<file path="src/rtl/snapshot_ctrl.sv">
// Snapshot capture sequencer: arms on a rising stream_enable, waits for aligner lock,
// then writes snap_len samples (clamped to buffer depth) to consecutive buffer addresses.
module snapshot_ctrl #(
   parameter int DATA_W     = 16,
   parameter int BUF_ADDR_W = 10,
   parameter int LEN_W      = 32
) (
   input  logic                  clk,
   input  logic                  rst_n,
   input  logic                  stream_enable,
   input  logic [LEN_W-1:0]      snap_len,
   input  logic                  align_locked,
   input  logic                  in_valid,
   input  logic [DATA_W-1:0]     in_data,
   output logic                  buf_wr_en,
   output logic [BUF_ADDR_W-1:0] buf_wr_addr,
   output logic [DATA_W-1:0]     buf_wr_data,
   output logic                  snapshot_done,
   output logic                  busy,
   output logic [BUF_ADDR_W:0]   snap_count,
   output logic                  len_clamped,
   output logic                  lock_lost
);

   localparam int CNT_W = BUF_ADDR_W + 1;
   localparam logic [LEN_W-1:0] DEPTH = LEN_W'(2 ** BUF_ADDR_W);

   typedef enum logic [1:0] {
      S_IDLE    = 2'd0,
      S_ARM     = 2'd1,
      S_CAPTURE = 2'd2,
      S_DONE    = 2'd3
   } state_t;

   state_t                state_q, state_d;
   logic                  en_q, en_d;
   logic [CNT_W-1:0]      len_q, len_d;
   logic [CNT_W-1:0]      snap_count_q, snap_count_d;
   logic                  len_clamped_q, len_clamped_d;
   logic                  lock_lost_q, lock_lost_d;
   logic                  wr_en_q, wr_en_d;
   logic [BUF_ADDR_W-1:0] wr_addr_q, wr_addr_d;
   logic [DATA_W-1:0]     wr_data_q, wr_data_d;
   logic                  busy_q, busy_d;
   logic                  done_q, done_d;

   logic                  arm_evt;
   logic                  clamp;
   logic [CNT_W-1:0]      len_sel;
   logic [CNT_W-1:0]      count_inc;

   assign arm_evt   = stream_enable & ~en_q;
   assign clamp     = (snap_len > DEPTH);
   assign len_sel   = clamp ? DEPTH[CNT_W-1:0] : snap_len[CNT_W-1:0];
   assign count_inc = snap_count_q + CNT_W'(1);

   always_comb begin
      state_d       = state_q;
      en_d          = stream_enable;
      len_d         = len_q;
      snap_count_d  = snap_count_q;
      len_clamped_d = len_clamped_q;
      lock_lost_d   = lock_lost_q;
      wr_en_d       = 1'b0;
      wr_addr_d     = wr_addr_q;
      wr_data_d     = wr_data_q;

      case (state_q)
         S_IDLE: begin
            if (arm_evt) begin
               len_d         = len_sel;
               len_clamped_d = clamp;
               lock_lost_d   = 1'b0;
               snap_count_d  = '0;
               state_d       = (snap_len == '0) ? S_DONE : S_ARM;
            end
         end
         S_ARM: begin
            // Samples arriving while waiting for lock are dropped on purpose.
            if (!stream_enable) begin
               state_d = S_IDLE;
            end else if (align_locked) begin
               state_d = S_CAPTURE;
            end
         end
         S_CAPTURE: begin
            if (!stream_enable) begin
               state_d = S_IDLE;
            end else if (!align_locked) begin
               // A capture interrupted by lock loss restarts from address 0.
               lock_lost_d  = 1'b1;
               snap_count_d = '0;
               state_d      = S_ARM;
            end else if (in_valid) begin
               wr_en_d      = 1'b1;
               wr_addr_d    = snap_count_q[BUF_ADDR_W-1:0];
               wr_data_d    = in_data;
               snap_count_d = count_inc;
               if (count_inc == len_q) begin
                  state_d = S_DONE;
               end
            end
         end
         S_DONE: begin
            if (!stream_enable) begin
               state_d = S_IDLE;
            end
         end
         default: begin
            state_d = S_IDLE;
         end
      endcase

      busy_d = (state_d == S_ARM) || (state_d == S_CAPTURE);
      done_d = (state_d == S_DONE);
   end

   always_ff @(posedge clk or negedge rst_n) begin
      if (!rst_n) begin
         state_q       <= S_IDLE;
         en_q          <= 1'b0;
         len_q         <= '0;
         snap_count_q  <= '0;
         len_clamped_q <= 1'b0;
         lock_lost_q   <= 1'b0;
         wr_en_q       <= 1'b0;
         wr_addr_q     <= '0;
         wr_data_q     <= '0;
         busy_q        <= 1'b0;
         done_q        <= 1'b0;
      end else begin
         state_q       <= state_d;
         en_q          <= en_d;
         len_q         <= len_d;
         snap_count_q  <= snap_count_d;
         len_clamped_q <= len_clamped_d;
         lock_lost_q   <= lock_lost_d;
         wr_en_q       <= wr_en_d;
         wr_addr_q     <= wr_addr_d;
         wr_data_q     <= wr_data_d;
         busy_q        <= busy_d;
         done_q        <= done_d;
      end
   end

   assign buf_wr_en     = wr_en_q;
   assign buf_wr_addr   = wr_addr_q;
   assign buf_wr_data   = wr_data_q;
   assign snapshot_done = done_q;
   assign busy          = busy_q;
   assign snap_count    = snap_count_q;
   assign len_clamped   = len_clamped_q;
   assign lock_lost     = lock_lost_q;

   a_busy_done_excl: assert property (@(posedge clk) disable iff (!rst_n)
      !(busy_q && done_q));

   a_count_in_range: assert property (@(posedge clk) disable iff (!rst_n)
      snap_count_q <= len_q || state_q == S_IDLE);

endmodule

</file>
<file path="config.mk">
export PLATFORM = asap7
export DESIGN_NAME = snapshot_ctrl
export DESIGN_NICKNAME = d
export VERILOG_FILES = /design/src/rtl/snapshot_ctrl.sv
export SDC_FILE = /design/constraint.sdc
export NUM_CORES = 1
export LEC_CHECK = 0
export BUFFER_PORTS_ARGS = -buffer_cell BUFx2_ASAP7_75t_R
export CORE_MARGIN = 1
export CORE_UTILIZATION = 54
export CORNER = BC
export CTS_CLUSTER_SIZE = 8
export DETAILED_ROUTE_END_ITERATION = 10
export PLACE_DENSITY = 0.82
export SYNTH_ARGS = -nofsm -noshare
export SYNTH_HDL_FRONTEND = slang
export SYNTH_SLANG_ARGS = --single-unit
</file>
<file path="constraint.sdc">
# times in ps, capacitances in fF
create_clock -name clk -period 290 [get_ports clk]
set_clock_uncertainty 10 [all_clocks]
set_input_delay 43.5 -clock clk [delete_from_list [all_inputs] [get_ports clk]]
set_output_delay 43.5 -clock clk [all_outputs]
set_load 5 [all_outputs]
</file>
==> impl_metrics.ini, run 1 <==
[finish]
syn2layout_area_growth_pct = 27.6
drive_above_1_share_pct = 39.0
seq_area_um2 = 21.2
final_nets = 532
fin_util_pct = 70.3
n_antenna_cell = 0
multiInputGateArea_um2 = 19.0
design_area_um2 = 56.5
fill_cells = 421

[detailed_routing]
finalWirelength_um = 880
ant_nets = 0
routedWlPerCell_um = 1.61
vias = 3385
drt_iter0_markers = 78
wl_m4_um = 117
first_pass_iters = 3
dr_wl_m3_um = 427
drc = 0
routed_via_density = 6.20
wl_m2_um = 301

[timing]
relSlewSlack_pct = 42.8
rsz0062_at_grt = no
setup_viol = 0
final.setup.tns_ps = 0
finalWorstSetupSlack_ps = 27.1
fmax_mhz = 3800
finalCritPeriodShare_pct = 90.7
tightest_slew_ps = 183
hold_slack_ps = 2.74
min_period_ps = 263
slew_viol_final = 0
final_hold_viol_count = 0

[setup_path]
crit_path_cell_trace = OR5x1, OR3x2, XNOR2x1, OR5x1, OAI21x1, AND5x1
worst_path_most_repeated_cell = OR5x1
critPathMaxStageDelay_ps = 51
setup.worst_path.end_class = flop
cp.required_ps = 309
crit_family = simple AND/OR/NAND/NOR gates
crit_path_start_kind = flop
regToRegStartpoint = snap_count[0]
cp.arrival_ps = 282
critPathMaxFanout = 6
crit_buf_inv = 0
cp_slowest_cell = OR5x1
r2r_end = busy
path_class = flop to flop
rr_worst_depth = 6
r2r_slack_ps = 27

[clock_network]
cts.root.buffer_cell = BUFx2
ctsLongestPathBuffers = 2
cts_tree = built
cts_buffers = 5
postCtsSetupBuffers = 0
h-tree-depth = 2
clock_latency_ps = 43
cts.sinks = 56
clkTransAtPathRegs_ps = 35
cts_resized = 0

[synth]
yosys-top-cells-area = DFFASRHQNx1, INVx1, AO21x1, AND2x2, NAND2x1
ys_warn_count = 1
synth-adder-area-share_pct = 0.296
synth_seq_cells = 56
synth_top_area_share_pct = 48.0
syn_inst = 318
yosys.cell_types.count = 31
async_flop_share_pct = 100
synth_compound_gate_area_share_pct = 16.6
syn_avg_cell_area_um2 = 0.139
synth_ff_type = DFFASRHQNx1
synth_area_um2 = 44.3
yosysSeqAreaShare_pct = 48.0
yosys.area_share.xor_xnor_pct = 4.74
synth_comb_area_leader = simple AND/OR/NAND/NOR gates
synth-simple-area-share_pct = 21.3
synth_top_area_cell = DFFASRHQNx1

[power_and_ir_drop]
pwr_density_cell_mw_per_mm2 = 11300
peakVddDrop_uv = 3340
power_leakage_nw = 29.4

[global_routing]
grt_pass1_wl_mm = 1.46
first_global_vias = 3223
grt-ovfl-total = 0
grt_usage_pct = 9.07
grt_max_degree = 57

[floorplanning]
die_area_um2 = 122
die_y_um = 11.1
die_w_um = 11.1
num_rows = 33
core-area_um2 = 80.4
io_pins = 95
initial_core_util_pct = 55.1

[placed_design]
place_congestion = 0.550
io_buffers = 94
post_dp_cell_area_um2 = 55.0
dp.final_hpwl_um = 705
dp_slack_ps = 35.3

[job]
cap_violations = 0

[worst_hold_path]
hold_path_class = input port to flop
worstHoldStart = stream_enable
min_delay_path_depth = 2
min_to = en_q

[status]
status = finished clean
==> power breakdown <==
group          internal (mW)  switching, mW
Combinational         0.0973          0.141
Sequential             0.252         0.0153
Clock                 0.0461         0.0889
==> what timing repair did <==
item / CTS / global route
endpoints found under the hold margin: 11 / 0
endpoints found under the setup margin: 0 / 0
hold buffers: 11 / 0
==> flip-flops by register name, summed over array words and instances (netlist names) <==
| register | count |
|---|---|
| buf_wr_data | 16 |
| en_q | 1 |
| snap_count | 11 |
| snapshot_done | 1 |
| state_q | 2 |
| busy | 1 |
| buf_wr_addr | 10 |
| buf_wr_en | 1 |
| len_clamped | 1 |
| lock_lost | 1 |
| len_q | 11 |
==> cells by family after synthesis <==
| kind of cell | Yosys count |
|---|---|
| simple gates | 101 |
| buf+inv | 76 |
| compound gates | 70 |
| flops | 56 |
| xor+xnor | 13 |
| fa+ha+maj | 1 |
| other cells | 1 |
==> per-layer routing <==
metal  part of all wire [%]  vias up  GRT usage (%)
M1                        -     1303              -
M2                       34     1779           19.8
M3                       49      259           18.7
M4                       13       44           3.48
M5                      3.8        0           2.56
M6                        0        0              0
M7                        0        -              0
==> final cells by class <==
class                   instances  area share, %
clock buffers                   7           1.08
clock inverters                 1          0.155
inverters                      60           4.65
multi-input cells             185           33.7
flip-flops and latches         56           37.6
well taps                      66           3.41
tie cells                      56           4.34
repair buffers                115           15.1
==> worst register-to-register path: cells and delay by family, from the launching register on <==
kind | cells | stage delay (ps)
simple gates | 4 | 160
compound gates | 1 | 12
xor+xnor | 1 | 18
flops | 1 | 51
==> placed cells by master, fill, tap and decap left out, types with 2 or more instances in the layout <==
cell	n
BUFx2	111
INVx1	60
DFFASRHQNx1	56
TIEHIx1	56
AO21x1	28
AND2x2	25
NAND2x1	18
OA21x2	14
OR4x1	13
AO22x1	11
OR3x1	10
BUFx3	10
AND3x1	9
XNOR2x2	8
OR2x2	8
NOR2x1	7
AOI21x1	7
OR5x1	5
XOR2x2	4
AO32x1	4
OAI21x1	3
NAND3x1	2
OA211x2	2
==> how the worst max path moves through the flow <==
stage	start	end	slack, ps	cells past startpoint
after floorplan	snap_count[0]	busy	32	8
after global placement	snap_count[0]	busy	37	6
after detailed placement	snap_count[0]	busy	35	6
after CTS	snap_count[0]	busy	29	6
after global routing	snap_count[0]	busy	23	6
final	snap_count[0]	busy	27	6
==> cell usage after synthesis, types with 8 or more instances <==
| cell | n |
|---|---|
| DFFASRHQNx1 | 56 |
| AND2x2 | 25 |
| OR2x2 | 8 |
| AND3x1 | 9 |
| BUFx2 | 11 |
| OR4x1 | 13 |
| INVx1 | 60 |
| AO22x1 | 11 |
| AO21x1 | 28 |
| OA21x2 | 14 |
| OR3x1 | 10 |
| NAND2x1 | 18 |
| XNOR2x2 | 8 |
==> per-stage QoR <==
stage | instances | total power, mW
after global routing | 546 | 0.661
after floorplan | 373 | 0.436
after detailed placement | 527 | 0.509
after global placement | 527 | 0.507
final | 546 | 0.640
after CTS | 546 | 0.643
Power figures use the tool's default switching activity.
==> run 2, diff against run 1 <==
- CTS_BUF_LIST: unset -> BUFx16f_ASAP7_75t_R
==> impl_metrics.ini, run 2 (synthesis gave the netlist of run 1 again) <==
[worst_hold_path]
hold_path_class = input port to flop

[power_and_ir_drop]
combPwrFrac_pct = 30.4
clockPowerShare_pct = 34.7
pwr_density_cell_mw_per_mm2 = 13600
cellInternalPower_mw = 0.510
pwr-share-seq_pct = 34.9
power_leakage_nw = 30.2
power_switching_mw = 0.262
peakVddDrop_uv = 4590
p_sw_share_pct = 33.9
p_total_mw = 0.772

[timing]
finalWorstSetupSlack_ps = 31.1
hold_slack_ps = 7.44
finalCritPeriodShare_pct = 89.3
tightest_slew_ps = 182
fmax_mhz = 3860
setup_viol = 0
relSlewSlack_pct = 43.1
slew_viol_final = 0
final_hold_viol_count = 0
min_period_ps = 259
final.setup.tns_ps = 0
rsz0062_at_grt = no

[finish]
seq_area_um2 = 21.2
layout_commonest_cell = BUFx2
n_antenna_cell = 0
syn2layout_area_growth_pct = 28.2
design_area_um2 = 56.8
fill_cells = 416
largest_reg_flops = 16
layout_common_cells = BUFx2, INVx1, DFFASRHQNx1, TIEHIx1, AO21x1
final_cell_count_no_fill = 535
multiInputGateArea_um2 = 19.0
drive_above_1_share_pct = 37.3
final_nets = 521
fin_util_pct = 70.6

[clock_network]
cts.root.buffer_cell = BUFx16f
clock_latency_ps = 33
postCtsSetupBuffers = 0
cts_buffers = 5
h-tree-depth = 2
cts.sinks = 56
ctsLongestPathBuffers = 2
clkTransAtPathRegs_ps = 10
cts_tree = built
cts_resized = 0
cts_hold_buffers = 0

[detailed_routing]
ant_nets = 0
finalWirelength_um = 880
routedWlPerCell_um = 1.64
drc = 0
vias = 3335
first_pass_iters = 4
drt_iter0_markers = 81
routed_via_density = 6.23

[global_routing]
grt_max_degree = 57
first_global_vias = 3197
grt_pass1_wl_mm = 1.46
grt_usage_pct = 9.12
grt-ovfl-total = 0

[floorplanning]
die_area_um2 = 122
die_w_um = 11.1
num_rows = 33
initial_core_util_pct = 55.1
io_pins = 95
core-area_um2 = 80.4
die_y_um = 11.1

[placed_design]
dp.final_hpwl_um = 705
post_dp_cell_area_um2 = 55.0
io_buffers = 94
place_congestion = 0.550
dp_slack_ps = 35.3
dp.cells = 527

[setup_path]
critPathMaxFanout = 6
cp.required_ps = 307
path_class = flop to flop
crit_path_start_kind = flop
cp.arrival_ps = 276
setup.worst_path.end_class = flop

[job]
cap_violations = 0

[status]
status = finished clean
## run 2: final timing paths
| check | slack (ps) | to | startpoint | cells past startpoint |
|---|---|---|---|---|
| min in group asynchronous | 37 | buf_wr_addr[7] | rst_n | 1 |
| max in group asynchronous | 199 | busy | rst_n | 1 |
| worst min register to register | 30 | buf_wr_addr[0] | buf_wr_addr[0] | 1 |
| worst min-delay path | 7 | en_q | stream_enable | 1 |
| worst max-delay path | 31 | busy | snap_count[0] | 6 |
| worst max register to register | 31 | busy | snap_count[0] | 6 |
## run 2: cell type report
| class | count | share of cell area [%] |
|---|---|---|
| tie | 56 | 4.32 |
| clock inverter | 3 | 0.334 |
| clock buffer | 5 | 2.83 |
| timing repair buffer | 104 | 13.6 |
| tap | 66 | 3.39 |
| sequential | 56 | 37.4 |
| inverter | 60 | 4.62 |
| multi-input combinational | 185 | 33.5 |
## run 2: power by group through the flow
stage | sequential [mW] | clock [mW] | combinational [mW]
finish | 0.269 | 0.268 | 0.235
floorplan | 0.271 | 0 | 0.166
global route | 0.271 | 0.277 | 0.245
detailed placement | 0.274 | 0 | 0.235
global placement | 0.273 | 0 | 0.233
CTS | 0.270 | 0.270 | 0.236
## run 2: critical path: stages (launching register included)
cell and delay [ps]:
DFFASRHQNx1 45, OR5x1 51, OR3x2 37, XNOR2x1 17
OR5x1 41, OR5x1 35, AND5x1 16
## run 2: routing by layer
layer / share of wire (%) / routed length [µm] / vias up / global-route usage [%]
M1: - / - / 1281 / -
M2: 35 / 310 / 1771 / 20.1
M3: 48 / 426 / 239 / 18.6
M4: 12 / 109 / 44 / 3.35
M5: 3.9 / 34 / 0 / 2.76
M6: 0 / 0 / 0 / 0
M7: 0 / 0 / - / 0
==> run 3, diff against run 2 <==
- ABC_AREA: unset -> 1
- ABC_CLOCK_PERIOD_IN_PS: unset -> 290
- CORE_UTILIZATION: 54 -> 45
- PLACE_DENSITY: 0.82 -> 0.71
==> impl_metrics.ini, run 3 <==
[status]
status = finished clean

[worst_hold_path]
min_to = en_q
worstHoldStart = stream_enable
hold_path_class = input port to flop
min_delay_path_depth = 1

[timing]
fmax_mhz = 3950
finalWorstSetupSlack_ps = 36.8
tightest_slew_ps = 89.8
final_hold_viol_count = 0
setup_viol = 0
slew_viol_final = 0
final.setup.tns_ps = 0
rsz0062_at_grt = no
relSlewSlack_pct = 71.9
min_period_ps = 253
finalCritPeriodShare_pct = 87.3

[synth]
synth_compound_gate_area_share_pct = 17.0
synth_seq_cells = 56
synth_top_area_cell = DFFASRHQNx1
yosysMostFrequentCell = INVx1
synth_comb_area_leader = simple AND/OR/NAND/NOR gates
async_flop_share_pct = 100
synth_commonest_cells = INVx1, DFFASRHQNx1, NOR2x1
synth-adder-area-share_pct = 0
yosys.cell_types.count = 31
syn_avg_cell_area_um2 = 0.133
synth_top_area_share_pct = 45.8
yosysSeqAreaShare_pct = 45.8
synth-simple-area-share_pct = 23.5
synth_ff_type = DFFASRHQNx1
synth_area_um2 = 46.4
yosys.area_share.xor_xnor_pct = 2.52
syn_inst = 348
ys_warn_count = 1
yosys-top-cells-area = DFFASRHQNx1, NOR2x1, INVx1, AO21x1, NAND2x1

[floorplanning]
num_rows = 37
die_w_um = 12.1
initial_core_util_pct = 45.9
io_pins = 95
die_y_um = 12.1
core-area_um2 = 101
die_area_um2 = 148

[setup_path]
critPathMaxFanout = 5
setup.worst_path.end_class = flop
r2r_slack_ps = 37
r2r_end = busy
crit_path_start_kind = flop
path_class = flop to flop
cp.arrival_ps = 263
cp.required_ps = 300
regToRegStartpoint = snap_count[0]
rr_worst_depth = 11

[clock_network]
ctsLongestPathBuffers = 2
postCtsSetupBuffers = 0
cts_resized = 0
clock_latency_ps = 34
h-tree-depth = 2
cts_buffers = 5
cts.root.buffer_cell = BUFx16f
cts.sinks = 56
cts_hold_buffers = 0
cts_tree = built
clkTransAtPathRegs_ps = 11

[placed_design]
dp.final_hpwl_um = 714
dp_slack_ps = 36.6
io_buffers = 94
place_congestion = 0.543

[finish]
n_antenna_cell = 0
layout_common_cells = BUFx2, INVx1, DFFASRHQNx1, TIEHIx1, NOR2x1
largest_reg_flops = 16
syn2layout_area_growth_pct = 27.7
drive_above_1_share_pct = 25.5
final_nets = 550
layout_commonest_cell = BUFx2

[power_and_ir_drop]
peakVddDrop_uv = 6370
pwr_density_cell_mw_per_mm2 = 14500
power_leakage_nw = 28.8

[global_routing]
grt_max_degree = 33
grt_pass1_wl_mm = 1.45
first_global_vias = 3168
grt-ovfl-total = 0
grt_usage_pct = 7.40

[detailed_routing]
ant_nets = 0
routed_via_density = 5.79
first_pass_iters = 3
routedWlPerCell_um = 1.52
drt_iter0_markers = 75
drc = 0
vias = 3311
finalWirelength_um = 870

[job]
cap_violations = 0
-- run 3: cell types whose count changed after synthesis, moves of 4 or more --
cell / before / now
AND5x1: 1 / 8
AND2x2: 25 / 3
OR5x1: 5 / 0
INVx1: 60 / 89
OR4x1: 13 / 1
OR2x2: 8 / 0
XNOR2x2: 8 / 2
AO22x1: 11 / 1
OAI21x1: 3 / 12
OR3x1: 10 / 0
OA21x2: 14 / 3
NOR2x1: 7 / 46
NAND3x1: 2 / 6
OAI22x1: 0 / 10
-- run 3: worst max path at each step --
| stage | end | slack [ps] | startpoint |
|---|---|---|---|
| after floorplan | busy | 45 | snap_count[2] |
| after global placement | busy | 42 | snap_count[0] |
| after detailed placement | busy | 37 | snap_count[0] |
| after CTS | busy | 35 | snap_count[0] |
| after global routing | busy | 26 | snap_count[0] |
| final | busy | 37 | snap_count[0] |
-- run 3: layout make-up --
| cell class | count | area, µm² |
|---|---|---|
| clock inverters | 3 | 0.219 |
| repair buffers | 100 | 7.55 |
| clock buffers | 5 | 1.60 |
| inverters | 91 | 4.01 |
| tie cells | 56 | 2.45 |
| flip-flops and latches | 56 | 21.2 |
| multi-input cells | 187 | 20.0 |
| well taps | 74 | 2.16 |
| fillers | 567 | 41.7 |
-- run 3: kinds of logic after synthesis --
group / Yosys count
other: 1
flip-flops: 56
AND/OR/NAND/NOR: 107
buffers and inverters: 104
XOR/XNOR: 7
AO/OA/AOI/OAI: 73
-- run 3: through the flow --
| step | hold WS [ps] | util (%) | cells | cell area (µm²) | power (mW) |
|---|---|---|---|---|---|
| 2_1_floorplan | 16.6 | - | 403 | 48.8 | 0.511 |
| 3_3_place_gp | 32.7 | 56.9 | 564 | 57.4 | 0.592 |
| 3_5_place_dp | 32.6 | 56.9 | 564 | 57.4 | 0.594 |
| 4_1_cts | 2.40 | 58.7 | 572 | 59.2 | 0.867 |
| 5_1_grt | 2.61 | 58.7 | 572 | 59.2 | 0.889 |
| 6_report | 3.20 | 58.7 | 572 | 59.2 | 0.860 |
-- run 3: where the power goes --
part	switching (mW)	total (mW)	internal, mW	leakage (nW)
Combinational	0.156	0.268	0.112	20.7
Clock	0.109	0.272	0.162	1.78
Sequential	0.0315	0.320	0.289	6.34
-- run 3: worst max-delay path: stages (launching register included) --
cell	delay [ps]
DFFASRHQNx1	57
NOR2x2	23
NAND2x2	20
NOR2x2	21
NAND3x2	20
NAND2x2	9
AOI21x1	11
NOR2x1	11
NAND2x1	11
OAI21x1	9
AOI21x1	17
XOR2x1	18
-- run 3: layer usage --
| layer | routed length [µm] | GRT usage (%) | share of wire (%) | vias to the layer above |
|---|---|---|---|---|
| M1 | - | - | - | 1326 |
| M2 | 322 | 16.0 | 37 | 1737 |
| M3 | 411 | 14.1 | 47 | 200 |
| M4 | 88 | 3.31 | 10 | 48 |
| M5 | 48 | 3.22 | 5.5 | 0 |
| M6 | 0 | 0 | 0 | 0 |
| M7 | 0 | 0 | 0 | - |
